### src/rtl/mem_bus_unit_pkg.sv
// Shared encodings for the MEM-stage bus front end: ops, ExcCodes, FSM states, default address map.
package mem_bus_unit_pkg;

  typedef enum logic [2:0] {
    OP_LW  = 3'd0,
    OP_LH  = 3'd1,
    OP_LHU = 3'd2,
    OP_LB  = 3'd3,
    OP_LBU = 3'd4,
    OP_SW  = 3'd5,
    OP_SH  = 3'd6,
    OP_SB  = 3'd7
  } mem_op_e;

  typedef enum logic [1:0] {
    IDLE = 2'd0,
    WAIT = 2'd1,
    DONE = 2'd2
  } bus_state_e;

  localparam logic [4:0] EXC_NONE = 5'd0;
  localparam logic [4:0] EXC_ADEL = 5'd4;
  localparam logic [4:0] EXC_ADES = 5'd5;
  localparam logic [4:0] EXC_DBE  = 5'd7;

  localparam logic [31:0] DEF_DATA_BASE  = 32'h0000_0000;
  localparam logic [31:0] DEF_DATA_LIMIT = 32'h0000_2FFF;
  localparam logic [31:0] DEF_IO_BASE    = 32'h0000_7F00;
  localparam logic [31:0] DEF_IO_STRIDE  = 32'h0000_0010;

  function automatic logic op_is_store(mem_op_e op);
    return (op == OP_SW) || (op == OP_SH) || (op == OP_SB);
  endfunction

endpackage

### src/rtl/mem_lane_align.sv
// Byte-lane logic shared by the store path (enables, data shift) and load path (extract/extend).
module mem_lane_align
  import mem_bus_unit_pkg::*;
(
  input  mem_op_e     op_i,
  input  logic [1:0]  off_i,
  input  logic [31:0] wdata_i,
  input  logic [31:0] rdata_i,
  output logic [3:0]  be_o,
  output logic [31:0] wdata_o,
  output logic [31:0] rdata_o
);

  logic [15:0] half;
  logic [31:0] rsh;
  logic [7:0]  byt;

  always_comb begin
    be_o    = 4'b0000;
    wdata_o = '0;
    rdata_o = '0;
    half    = off_i[1] ? rdata_i[31:16] : rdata_i[15:0];
    rsh     = rdata_i >> {off_i, 3'b000};
    byt     = rsh[7:0];
    case (op_i)
      OP_LW:  rdata_o = rdata_i;
      OP_LH:  rdata_o = {{16{half[15]}}, half};
      OP_LHU: rdata_o = {16'h0000, half};
      OP_LB:  rdata_o = {{24{byt[7]}}, byt};
      OP_LBU: rdata_o = {24'h000000, byt};
      OP_SW: begin
        be_o    = 4'b1111;
        wdata_o = wdata_i;
      end
      OP_SH: begin
        be_o    = off_i[1] ? 4'b1100 : 4'b0011;
        wdata_o = off_i[1] ? {wdata_i[15:0], 16'h0000} : {16'h0000, wdata_i[15:0]};
      end
      OP_SB: begin
        be_o    = 4'b0001 << off_i;
        wdata_o = {24'h000000, wdata_i[7:0]} << {off_i, 3'b000};
      end
      default: ;
    endcase
  end

endmodule

### src/rtl/mem_bus_unit.sv
// MEM-stage load/store to valid/ack bus bridge with stall, lane alignment and AdEL/AdES/DBE classification.
// Optional WAIT timeout enabled by defining MEM_TIMEOUT_EN.
module mem_bus_unit
  import mem_bus_unit_pkg::*;
#(
  parameter logic [31:0] DATA_BASE   = DEF_DATA_BASE,
  parameter logic [31:0] DATA_LIMIT  = DEF_DATA_LIMIT,
  parameter logic [31:0] IO_BASE     = DEF_IO_BASE,
  parameter int          IO_CHANNELS = 2,
  parameter logic [31:0] IO_STRIDE   = DEF_IO_STRIDE,
  parameter int          IO_SPAN     = 12,
  parameter int          IO_RO_OFF   = 8,
  parameter int          TIMEOUT     = 16
) (
  input  logic        clk,
  input  logic        reset,
  input  logic        req_valid,
  input  logic [2:0]  req_op,
  input  logic [31:0] req_addr,
  input  logic [31:0] req_wdata,
  input  logic [31:0] req_pc,
  input  logic        kill,
  output logic        stall,
  output logic        resp_valid,
  output logic [31:0] resp_rdata,
  output logic [4:0]  resp_exc,
  output logic        bus_req,
  output logic [3:0]  bus_we,
  output logic [31:0] bus_addr,
  output logic [31:0] bus_wdata,
  output logic [31:0] bus_pc,
  input  logic        bus_ack,
  input  logic [31:0] bus_rdata,
  input  logic        bus_err
);

  if (IO_CHANNELS < 1 || IO_CHANNELS > 8 || TIMEOUT < 1) begin : g_bad_param
    $error("mem_bus_unit: IO_CHANNELS must be 1..8 and TIMEOUT >= 1");
  end

  bus_state_e  state_q;
  mem_op_e     op_q;
  logic [1:0]  off_q;
  logic        kill_q;
  logic [31:0] rdata_q;
  logic [4:0]  exc_q;
  logic        bus_req_q;
  logic [3:0]  bus_we_q;
  logic [31:0] bus_addr_q, bus_wdata_q, bus_pc_q;

  mem_op_e     req_op_e, op_sel;
  logic [1:0]  off_sel;
  logic [3:0]  lane_be;
  logic [31:0] lane_wdata, lane_rdata;
  logic [31:0] io_off;
  logic        in_data, in_io, in_ro, is_store, misalign, outside;
  logic [4:0]  req_exc;
  logic        accept, issue, tmo_hit;

  assign req_op_e = mem_op_e'(req_op);
  assign in_data  = (req_addr - DATA_BASE) <= (DATA_LIMIT - DATA_BASE);

  always_comb begin
    io_off   = '0;
    in_io    = 1'b0;
    in_ro    = 1'b0;
    for (int i = 0; i < IO_CHANNELS; i++) begin
      io_off = req_addr - (IO_BASE + IO_STRIDE * 32'(i));
      if (io_off < 32'(IO_SPAN)) in_io = 1'b1;
      if (io_off[31:2] == 30'(IO_RO_OFF / 4)) in_ro = 1'b1;
    end
    is_store = op_is_store(req_op_e);
    misalign = ((req_op_e == OP_LW || req_op_e == OP_SW) && req_addr[1:0] != 2'b00) ||
               ((req_op_e == OP_LH || req_op_e == OP_LHU || req_op_e == OP_SH) && req_addr[0]);
    // Sub-word accesses are only defined on RAM; IO windows are word registers.
    outside  = (req_op_e == OP_LW || req_op_e == OP_SW) ? !(in_data || in_io) : !in_data;
    req_exc  = EXC_NONE;
    if (misalign || outside || (is_store && in_ro)) req_exc = is_store ? EXC_ADES : EXC_ADEL;
  end

  assign accept = (state_q == IDLE) && req_valid && !kill;
  assign issue  = accept && (req_exc == EXC_NONE);

  assign op_sel  = (state_q == IDLE) ? req_op_e : op_q;
  assign off_sel = (state_q == IDLE) ? req_addr[1:0] : off_q;

  mem_lane_align u_lane (
    .op_i    (op_sel),
    .off_i   (off_sel),
    .wdata_i (req_wdata),
    .rdata_i (bus_rdata),
    .be_o    (lane_be),
    .wdata_o (lane_wdata),
    .rdata_o (lane_rdata)
  );

`ifdef MEM_TIMEOUT_EN
  localparam int TW = $clog2(TIMEOUT + 1);
  logic [TW-1:0] tmo_cnt_q;

  always_ff @(posedge clk or negedge reset) begin
    if (!reset)                tmo_cnt_q <= '0;
    else if (state_q == WAIT)  tmo_cnt_q <= tmo_cnt_q + 1'b1;
    else                       tmo_cnt_q <= '0;
  end

  assign tmo_hit = (state_q == WAIT) && (tmo_cnt_q == TW'(TIMEOUT - 1));
`else
  assign tmo_hit = 1'b0;
`endif

  always_ff @(posedge clk or negedge reset) begin
    if (!reset) begin
      state_q     <= IDLE;
      op_q        <= OP_LW;
      off_q       <= 2'b00;
      kill_q      <= 1'b0;
      rdata_q     <= '0;
      exc_q       <= EXC_NONE;
      bus_req_q   <= 1'b0;
      bus_we_q    <= 4'b0000;
      bus_addr_q  <= '0;
      bus_wdata_q <= '0;
      bus_pc_q    <= '0;
    end else begin
      case (state_q)
        IDLE: begin
          if (issue) begin
            state_q     <= WAIT;
            op_q        <= req_op_e;
            off_q       <= req_addr[1:0];
            kill_q      <= 1'b0;
            bus_req_q   <= 1'b1;
            bus_we_q    <= lane_be;
            bus_addr_q  <= {req_addr[31:2], 2'b00};
            bus_wdata_q <= lane_wdata;
            bus_pc_q    <= req_pc;
          end
        end
        WAIT: begin
          // A killed access still runs to ack so the slave sees a complete handshake.
          if (bus_ack) begin
            bus_req_q <= 1'b0;
            rdata_q   <= lane_rdata;
            exc_q     <= bus_err ? EXC_DBE : EXC_NONE;
            state_q   <= (kill_q || kill) ? IDLE : DONE;
          end else if (tmo_hit) begin
            bus_req_q <= 1'b0;
            rdata_q   <= '0;
            exc_q     <= EXC_DBE;
            state_q   <= (kill_q || kill) ? IDLE : DONE;
          end else if (kill) begin
            kill_q <= 1'b1;
          end
        end
        DONE:    state_q <= IDLE;
        default: state_q <= IDLE;
      endcase
    end
  end

  assign stall      = issue || (state_q == WAIT);
  assign resp_valid = (accept && (req_exc != EXC_NONE)) || (state_q == DONE);
  assign resp_exc   = (state_q == DONE) ? exc_q : (accept ? req_exc : EXC_NONE);
  assign resp_rdata = (state_q == DONE) ? rdata_q : '0;

  assign bus_req   = bus_req_q;
  assign bus_we    = bus_we_q;
  assign bus_addr  = bus_addr_q;
  assign bus_wdata = bus_wdata_q;
  assign bus_pc    = bus_pc_q;

endmodule

### config.mk
export PLATFORM = asap7
export DESIGN_NAME = mem_bus_unit
export DESIGN_NICKNAME = d
export VERILOG_FILES = /design/src/rtl/mem_bus_unit_pkg.sv /design/src/rtl/mem_lane_align.sv /design/src/rtl/mem_bus_unit.sv
export SDC_FILE = /design/constraint.sdc
export NUM_CORES = 1
export LEC_CHECK = 0
export BUFFER_PORTS_ARGS = -buffer_cell BUFx2_ASAP7_75t_R
export CORE_MARGIN = 1.5
export CORE_UTILIZATION = 59
export CORNER = WC
export CTS_BUF_LIST = BUFx4_ASAP7_75t_R BUFx8_ASAP7_75t_R
export DETAILED_ROUTE_END_ITERATION = 10
export PLACE_DENSITY_LB_ADDON = 0.05
export RECOVER_POWER = 25
export SLEW_MARGIN = 0
export SYNTH_ARGS = -nofsm -noshare
export SYNTH_HDL_FRONTEND = slang
export SYNTH_SLANG_ARGS = --single-unit
### constraint.sdc
# times in ps, capacitances in fF
create_clock -name clk -period 1758 [get_ports clk]
set_input_delay 175.8 -clock clk [delete_from_list [all_inputs] [get_ports clk]]
set_output_delay 175.8 -clock clk [all_outputs]
set_load 1 [all_outputs]
# After elaboration in Yosys (flattened, before gate mapping)
# Index checks and enable logic that the tools add are counted.
# Widths: inputs -> output; s select.
dict set report classes {
  addsub 2
  n_mul 0
  div 0
  n_lt_le_gt_ge 3
  n_eq_ne 20
  shifts 3
  n_mux 32
  bitwise 0
  reduce_logical 34
}
# cell count
set ops {}
lappend ops {{$pmux 32 s5} 1}
lappend ops {{$mux 32} 3}
lappend ops {{$pmux 32 s3} 1}
lappend ops {{$lt 32x4->1 const B} 2}
lappend ops {{$sub 32x15->32 const B} 2}
lappend ops {{$eq 30x2->1 const B} 2}
lappend ops {{$le 32x14->1 const B} 1}
lappend ops {{$shl 8x5->32} 1}
lappend ops {{$shr 32x5->8} 1}
lappend ops {{$eq 3x3->1 const B} 7}
lappend ops {{$mux 16} 1}
lappend ops {{$mux 5} 3}
lappend ops {{$logic_or 1x1->1} 12}
lappend ops {{$pmux 4 s3} 1}
lappend ops {{$mux 1} 11}
lappend ops {{$eq 3x2->1 const B} 3}
lappend ops {{$mux 3} 3}
lappend ops {{$mux 2} 4}
lappend ops {{$ne 2x2->1 const B} 4}
lappend ops {{$logic_and 1x1->1} 7}
lappend ops {{$eq 3x1->1 const B} 2}
lappend ops {{$logic_not 3->1} 2}
lappend ops {{$reduce_and 2->1} 3}
lappend ops {{$logic_not 5->1} 1}
lappend ops {{other kinds (12)} 16}
dict set report word_totals {
  ff_bits 144
  latchBits 0
  ramBits 0
  rom_bits 0
  in_bits 137
  out_inout_bits 140
  elab_cells 105
  memories 0
}

# Logic depth before layout (Yosys ltp)
# Gate-level depths: netlist of run 1.
dict set report logic_depth {
  ltp_word 14
  depth_mapped 14
  depth_no_buf 9
}

# Cells and area by module
# Synthesis of run 1 repeated with hierarchy kept, for this count alone.
dict set report unflattened {
  hier_cells 897
  area_unflattened_um2 119.046
}
# mod n_inst cells_per_inst area_per_inst_um2 seq_area_each_um2
set by_module_without_submodules {}
lappend by_module_without_submodules {mem_bus_unit 1 716 100.777 53.071}
lappend by_module_without_submodules {mem_lane_align 1 181 18.269 0.000}

# Least setup slack after synthesis of run 1
# No wires, ideal clock.
dict set report synth_timing {
  kind {input -> output}
  start {input port req_addr[19]}
  end {output port resp_exc[0]}
  arrival_time_ps 739.0
  required_time_ps 1582.2
  slack_ps 843.2
  path_stages 11
  n_path_buf 2
  cell_sequence {OR5x1 > OR4x1 > OA31x2 > OR5x1 > OR4x1 > AO21x1 > OA211x2 > BUFx6f > BUFx3 > OR2x2 > OAI22x1}
}
dict set report synth_between {
  elab_chain_cells 12
  word_cells_on_any_way 21
  classes_between {2 x add/sub; 3 x order compare; 2 x eq/ne; 8 x mux; 6 x reduce/logical}
}
# item line
set synth_lines {}
lappend synth_lines {{from (decl)} mem_bus_unit.sv:19} ;# input logic [31:0] req_addr,
lappend synth_lines {{$sub 32x15->32} mem_bus_unit.sv:68} ;# io_off = req_addr - (IO_BASE + IO_STRIDE * 32'(i));
lappend synth_lines {{$lt 32x4->1} mem_bus_unit.sv:69} ;# if (io_off < 32'(IO_SPAN)) in_io = 1'b1;
lappend synth_lines {{$mux 1 (2 in a row)} mem_bus_unit.sv:69}
lappend synth_lines {{$logic_or 1x1->1} mem_bus_unit.sv:76} ;# outside = (req_op_e == OP_LW || req_op_e == OP_SW) ? !(in_data || in_io) : !in_data;
lappend synth_lines {{$logic_not 1->1} mem_bus_unit.sv:76}
lappend synth_lines {{$mux 1} mem_bus_unit.sv:76}
lappend synth_lines {{$logic_or 1x1->1} mem_bus_unit.sv:78} ;# if (misalign || outside || (is_store && in_ro)) req_exc = is_store ? EXC_ADES : EXC_ADEL;
lappend synth_lines {{$logic_or 1x1->1 *} mem_bus_unit.sv:78}
lappend synth_lines {{$mux 3 *} mem_bus_unit.sv:78}
lappend synth_lines {{$mux 5 * (2 in a row)} mem_bus_unit.sv:164} ;# assign resp_exc = (state_q == DONE) ? exc_q : (accept ? req_exc : EXC_NONE);
lappend synth_lines {{to (decl)} mem_bus_unit.sv:26} ;# output logic [4:0] resp_exc,
# Every way passes the cells marked *; elsewhere a longest branch is shown, timed or not.

# Worst setup path in the final report of run 1
dict set report layout_timing {
  start {input port req_addr[9]}
  end {output port resp_exc[0]}
}
# The elaborated chain is that of the path after synthesis.

==> results of run 1 <==
-- worst max-delay path, cell delays in order --
cell,delay (ps)
BUFx2,27
AND4x1,90
AND3x1,98
NOR3x1,44
OR5x1,73
OR4x1,61
AO21x1,35
OA211x2,72
BUFx5,94
OR2x2,69
OAI22x1,26
BUFx2,37
-- routing by layer --
layer,up-vias,track usage (%),wire (um)
M1,3449,-,-
M6,0,0,0
M7,-,0,0
M4,200,4.50,427
M3,891,22.8,1420
M2,4966,27.0,955
M5,4,4.84,183
-- flip-flops by register name, indices dropped and copies added (netlist names), 2 cells and up --
signal and cells:
off_q 2, bus_pc 32, op_q 3, rdata_q 32, bus_we 4, bus_wdata 32, state_q 2, bus_addr 30
-- metrics by stage --
stage | hold WS [ps] | cells | utilization, % | power [W]
2_1_floorplan | 80.9 | 972 | - | 0.0000598
3_3_place_gp | 82.8 | 1291 | 72.4 | 0.0000675
3_5_place_dp | 83.7 | 1291 | 72.4 | 0.0000676
4_1_cts | 74.7 | 1323 | 75.2 | 0.000130
5_1_grt | 79.4 | 1323 | 75.1 | 0.000134
6_report | 82.9 | 1323 | 75.1 | 0.000130
-- layout by cell type, fill, tap and decap left out, types with 29 or more instances in the layout --
cell         count
AO21x1          74
NOR2x1          37
NAND2x1         31
INVx1          123
TIEHIx1        140
OA21x2          39
DFFASRHQNx1    140
AND3x1          77
BUFx2          278
AO21x2          46
AND2x2          29
-- cell type report --
class                      instances  share of cell area (%)
sequential                       140                    36.4
multi-input combinational        501                    35.7
timing repair buffer             281                    14.1
tie                              144                    4.32
inverter                         123                    3.69
clock buffer                      18                    2.06
tap                              102                    2.04
clock inverter                    14                    1.64
-- power by group through the flow --
stage / clock [W] / sequential [W] / combinational (W)
floorplan: 0 / 0.0000486 / 0.0000113
global placement: 0 / 0.0000486 / 0.0000189
detailed placement: 0 / 0.0000486 / 0.0000190
CTS: 0.0000635 / 0.0000474 / 0.0000191
global route: 0.0000660 / 0.0000475 / 0.0000201
finish: 0.0000631 / 0.0000475 / 0.0000192
-- path summary, 6_finish.rpt --
kind                                    start            end  slack [ps]  cells past startpoint
worst max-delay path              req_addr[9]    resp_exc[0]         672                     12
worst min-delay path            bus_wdata[23]  bus_wdata[23]          83                      1
worst max register to register     state_q[0]    rdata_q[30]        1003                     10
worst min register to register  bus_wdata[23]  bus_wdata[23]          83                      1
max in group asynchronous               reset   bus_wdata[9]        1197                      2
min in group asynchronous               reset    rdata_q[25]         169                      1
-- kinds of logic (layout without fill, tap and decap cells) --
logic type             count (synthesis)  count (layout)  synth area share (%)
other                                  2             144                0.0745
AND/OR/NAND/NOR                      246             246                  20.0
AO/OA/AOI/OAI                        251             251                  23.8
buffers and inverters                187             436                  10.4
flip-flops                           140             140                  45.2
XOR/XNOR                               4               4                 0.546
==> reports/qor.csv, run 1 <==
metric;value;unit
grtUsageTotal;12.0;%
netlist_area;117;um2
synth_cell_types;42;
start_kind;primary input;
grt.overflow.total;0;
synth.area.top_cells;DFFASRHQNx1 45%, AND3x1 5.7%, AO21x1 5.5%, INVx1 4.6%, AO21x2 4.0%;
setup_viol_count_final;0;
synth-main-ff-cell;DFFASRHQNx1;
multi_input_area;52.1;um2
cts_setup_buffers;0;
ys_async_sr_fraction;100;%
timing.fmax;921;MHz
vdd_drop_max;0.000624;V
drt-vias-per-instance;7.19;
violations;max-slew violations;
htreeDepth;4;
intPower;0.0000842;W
grt_setup_unrepaired;false;
cts_buffers;17;
synth_cells;830;
pre_cts_ws;646;ps
cts.reportedPaths.clkPinSlew;26;ps
finClkSkew;7.85;ps
ys_seq_area_share;45.2;%
die_w;17.1;um
wl;2.99;mm
slew_viol_final;143;
p_leak;1710;nW
period_minus_slack;1086;ps
cts_buffer_depth;2;
tightest_slew;486;ps
dp_hpwl;2.26;mm
firstDrtPassIters;4;
crit_type;in2out;
seqCellArea;53.1;um2
comb_power_share;14.8;%
yosys_warnings;1;
vias;9510;
status;finished, violations left;
fp.coreArea;194;um2
syn_avg_cell_area;0.141;um2
grt_pass1_wl;4.58;mm
port_buffers;272;
yosys_register_bits;140;
root_buffer;BUFx4;
power_density;890;mW/mm2
dieArea;293;um2
postRouteAntennaNets;0;
start_util;60.5;%
cp.required;1582;ps
cp-end-kind;primary output;
die_y;17.1;um
wl_per_cell;2.26;um
finalInstanceArea;146;um2
num_rows;51;
synth_most_common_cell;DFFASRHQNx1;
n_fill_cell;1109;
cp_max_fo;83;
setup_ws;672;ps
cap_violations;0;
routabilityCongestion;0.574;
worst_ep_arrival_time;910;ps
area_growth;24.2;%
netlist_top_cells_count;140 x DFFASRHQNx1, 123 x INVx1, 77 x AND3x1, 74 x AO21x1, 48 x BUFx2;
final.setup.tns;0;ps
power_frac_seq;36.6;%
ctsHoldBuffers;0;
synth_top_area_share;45.2;%
clock_sinks;140;
cts_tree;done;
pwr-share-clk;48.7;%
cts_resized;0;
slew_headroom;-51.8;%
switchingPower;0.0000439;W
layout-drive-gt1-share;38.2;%
grt_pass1_vias;8510;
io_pins;277;
grt_start_max_net_pins;94;
hp-class;reg2reg;
drc;0;
synth_largest_area_cell;DFFASRHQNx1;
drt_iter0_drc;210;
post-route-period-util;61.8;%
fin_nets;1345;
swShare;33.8;%
timing.final.hold_violations;0;
dpl-instance-area;141;um2
antenna_cells;0;
insertion_delay;115;ps
No activity file was read; power rests on OpenSTA's default activity.
==> run 2: changes to the inputs <==
Settings changed: CORE_UTILIZATION 59 to 49.
Clock period 1758 ps to 910 ps, I/O delays scaled along.
==> reports/qor.csv, run 2 (same netlist as run 1, synthesis figures left out) <==
metric;value;unit
vias;9473;
pwr-share-clk;49.1;%
power_frac_seq;36.5;%
root_buffer;BUFx4;
final.setup.tns;0;ps
crit_type;in2out;
multi_input_area;52.1;um2
cp_max_fo;11;
intPower;0.000163;W
drc;0;
wl;3.05;mm
routabilityCongestion;0.580;
cts_tree;done;
htreeDepth;4;
violations;max-slew violations;
p_leak;1720;nW
layout-drive-gt1-share;38.5;%
swShare;34.4;%
cp-end-kind;primary output;
cap_violations;0;
insertion_delay;116;ps
start_kind;primary input;
comb_power_share;14.4;%
ctsHoldBuffers;1;
worst_ep_arrival_time;730;ps
seqCellArea;53.1;um2
m3_usage;19.0;%
period_minus_slack;821;ps
clock_sinks;140;
drt_iter0_drc;244;
gr-usage-m4;3.84;%
grt.overflow.total;0;
slew_viol_final;143;
grtUsageTotal;10.5;%
cp.required;819;ps
die_w;18.5;um
finClkSkew;7.65;ps
max_stage_delay;98;ps
firstDrtPassIters;4;
dp_hpwl;2.31;mm
grt_pass1_vias;8397;
postRouteAntennaNets;0;
pre_cts_ws;73.8;ps
path_cells;BUFx2 -> AND4x1 -> AND3x1 -> NOR3x1 -> OR5x1 -> OR4x1 -> AO21x1 -> OA211x2 -> OR2x2 -> OAI22x1 -> BUFx2;
fin_cells;1339;
timing.fmax;1220;MHz
cts_resized;0;
fin_nets;1351;
cts_buffers;17;
die_y;18.5;um
vdd_drop_max;0.000918;V
start_util;50.3;%
status;finished, violations left;
cts_buffer_depth;2;
dp.cells;1305;
slew_headroom;-70.3;%
holdPathStages;3;
fp.coreArea;234;um2
dpl-instance-area;141;um2
critPathSlowestCell;AND3x1;
m2_usage;24.4;%
cts.reportedPaths.clkPinSlew;27;ps
finalInstanceArea;147;um2
rr_worst_depth;10;
n_fill_cell;1368;
hp-class;in2reg;
dieArea;342;um2
final_cell_mix;282 x BUFx2, 140 x DFFASRHQNx1, 140 x TIEHIx1;
cts_setup_buffers;0;
tightest_slew;545;ps
drt-vias-per-instance;7.07;
setup_viol_count_final;0;
grt.busiest_layer;M2;
setup_ws;89.4;ps
post-route-period-util;90.2;%
cpMostUsedCell;BUFx2;
grt_setup_unrepaired;false;
switchingPower;0.0000861;W
area_growth;25.0;%
grt_pass1_wl;4.59;mm
io_pins;277;
num_rows;56;
grt_start_max_net_pins;81;
timing.final.hold_violations;0;
port_buffers;272;
power_density;1710;mW/mm2
antenna_cells;0;
layout_commonest_cell;BUFx2;
wl_per_cell;2.28;um
==> run 2: metal layers <==
metal  wire, um  part of all wire, %  up-vias
M5          210                  6.9        0
M4          368                   12      190
M1            -                    -     3461
M3         1360                   44      774
M2         1120                   37     5048
M6            0                    0        0
M7            0                    0        -
==> run 2: stage by stage <==
stage	total power, W	hold slack, ps	utilization [%]
after floorplan	0.000114	62.8	-
after global placement	0.000129	84.0	60.5
after detailed placement	0.000129	84.4	60.5
after CTS	0.000252	0.282	62.9
after global routing	0.000258	2.25	62.9
final	0.000250	6.01	62.9
==> run 2: area by class of cell <==
type                    count  area share [%]
repair buffers            287            14.4
well taps                 112            2.22
clock buffers              18            2.05
flip-flops and latches    140            36.1
clock inverters            14            1.75
multi-input cells         501            35.5
inverters                 123            3.66
tie cells                 144            4.29
==> run 2: final timing paths <==
check / startpoint / slack [ps] / end
max: req_addr[9] / 89 / resp_exc[0]
min: kill / 6 / state_q[1]
max reg2reg: state_q[1] / 222 / rdata_q[28]
min reg2reg: bus_wdata[20] / 84 / bus_wdata[20]
max in group asynchronous: reset / 395 / bus_pc[14]
min in group asynchronous: reset / 83 / rdata_q[27]
==> run 2: worst max-delay path: cells and delay by family <==
family | cells | cell delay, ps
compound gates | 3 | 145
simple gates | 6 | 424
buf+inv | 2 | 65
==> run 2: power by group through the flow <==
stage | logic (W) | registers [W] | clock network (W)
floorplan | 0.0000208 | 0.0000935 | 0
global placement | 0.0000357 | 0.0000936 | 0
detailed placement | 0.0000358 | 0.0000937 | 0
CTS | 0.0000359 | 0.0000913 | 0.000124
global route | 0.0000380 | 0.0000914 | 0.000129
finish | 0.0000361 | 0.0000914 | 0.000123
==> run 3: changes to the inputs <==
Settings changed: CELL_PAD_IN_SITES_DETAIL_PLACEMENT from default to 0, CELL_PAD_IN_SITES_GLOBAL_PLACEMENT from default to 1, CORE_UTILIZATION 49 to 38, CTS_CLUSTER_SIZE from default to 10.
==> reports/qor.csv, run 3 (same netlist as run 1, synthesis figures left out) <==
metric;value;unit
cts.reportedPaths.clkPinSlew;26;ps
clock_sinks;140;
cpMostUsedCell;BUFx2;
firstDrtPassIters;4;
grt_pass1_wl;4.91;mm
wl;3.28;mm
hp-class;in2reg;
period_minus_slack;794;ps
power_density;1650;mW/mm2
intPower;0.000161;W
routabilityCongestion;0.561;
reg2reg_from;state_q[1];
power_frac_seq;38.1;%
status;finished, violations left;
vias;9431;
max_stage_delay;99;ps
insertion_delay;116;ps
timing.fmax;1260;MHz
finClkSkew;8.13;ps
final.setup.tns;0;ps
timing.final.hold_violations;0;
crit_type;in2out;
startpoint;req_addr[9];
tightest_slew;564;ps
drc;0;
final_cell_mix;283 x BUFx2, 140 x DFFASRHQNx1, 140 x TIEHIx1;
port_buffers;272;
drt_iter0_drc;179;
cts_setup_buffers;0;
antenna_cells;0;
cts_buffer_depth;2;
dp_hpwl;2.43;mm
die_w;20.6;um
grt_pass1_vias;8296;
postRouteAntennaNets;0;
path_delay_family;simple AND/OR/NAND/NOR gates;
dieArea;423;um2
start_kind;primary input;
cts_buffers;17;
area_growth;24.2;%
post-route-period-util;87.2;%
cts_tree;done;
wl_per_cell;2.42;um
pre_cts_ws;80.9;ps
slew_viol_final;82;
multi_input_area;52.1;um2
slew_headroom;-76.4;%
setup_viol_count_final;0;
die_y;20.6;um
grt.overflow.total;0;
start_util;38.7;%
totalPowerFinal;0.000240;W
n_fill_cell;1744;
swShare;32.1;%
switchingPower;0.0000772;W
grtUsageTotal;9.15;%
layout_commonest_cell;BUFx2;
root_buffer;BUFx4;
grt_setup_unrepaired;false;
cp_max_fo;8;
cap_violations;0;
seqCellArea;53.1;um2
path_cells;BUFx2 -> AND4x1 -> AND3x1 -> NOR3x1 -> OR5x1 -> OR4x1 -> AO21x1 -> OA211x2 -> OR2x2 -> OAI22x1 -> BUFx2;
holdCritStartpoint;kill;
drt-vias-per-instance;6.97;
worst_ep_arrival_time;703;ps
violations;max-slew violations;
cp-end-kind;primary output;
setup_ws;116;ps
htreeDepth;4;
layout-drive-gt1-share;38.4;%
comb_power_share;15.1;%
fp.coreArea;303;um2
critPathBufInv;2;
io_pins;277;
whs;7.51;ps
critPathSlowestCell;AND3x1;
num_rows;64;
grt_start_max_net_pins;89;
vdd_drop_max;0.000797;V
cp.required;819;ps
pwr-share-clk;46.7;%
p_leak;1720;nW
fin_nets;1352;
==> run 3: changes by cell type in the layout (fill, tap and decap cells not counted) <==
cell,delta
BUFx2,+1
BUFx3,-1
BUFx6f,+1
BUFx8,+1
CKINVDCx5p33,-5
INVx2,+3
INVx3,+3
INVx4,-1
INVx5,-1
INVx8,-2
==> run 3: final timing paths <==
check	slack [ps]	depth (start not counted)	end
worst max-delay path	116	11	resp_exc[0]
worst min-delay path	8	3	state_q[1]
worst max register to register	200	10	rdata_q[31]
worst min register to register	83	1	bus_wdata[19]
max in group asynchronous	482	3	bus_addr[10]
min in group asynchronous	124	2	rdata_q[30]
==> run 3: cell type report <==
type	count	area share, %
clock inverters	11	0.600
inverters	123	3.69
repair buffers	288	14.6
multi-input cells	501	35.7
tie cells	144	4.32
well taps	128	2.56
clock buffers	19	2.18
flip-flops and latches	140	36.4
==> run 3: per-layer routing <==
metal | GRT usage (%) | wire length (um)
M2 | 22.0 | 1330
M4 | 3.68 | 329
M6 | 0 | 0
M5 | 4.25 | 231
M3 | 15.6 | 1390
M7 | 0 | 0
==> run 3: timing repair <==
| item | in CTS | in global routing |
|---|---|---|
| hold buffers | 2 | 0 |
| endpoints found under the hold margin | 15 | 0 |
| resized for setup | 0 | 0 |
==> run 3: per-stage QoR <==
step / cell area [um2] / utilization [%] / std cells
finish: 146 / 48.1 / 1354
global route: 146 / 48.1 / 1354
global placement: 142 / 46.8 / 1322
detailed placement: 142 / 46.8 / 1322
floorplan: 124 / - / 972
CTS: 146 / 48.1 / 1354
==> run 3: power groups by stage <==
stage | sequential [W] | clock, W | combinational [W]
5_1_grt | 0.0000916 | 0.000119 | 0.0000387
3_3_place_gp | 0.0000937 | 0 | 0.0000363
3_5_place_dp | 0.0000937 | 0 | 0.0000362
6_report | 0.0000916 | 0.000112 | 0.0000364
2_1_floorplan | 0.0000935 | 0 | 0.0000208
4_1_cts | 0.0000915 | 0.000114 | 0.0000364
==> run 3: tightest hold or removal path: cells and delay by family <==
| family | cells | cell delay [ps] |
|---|---|---|
| buf+inv | 2 | 33 |
| simple gates | 1 | 24 |
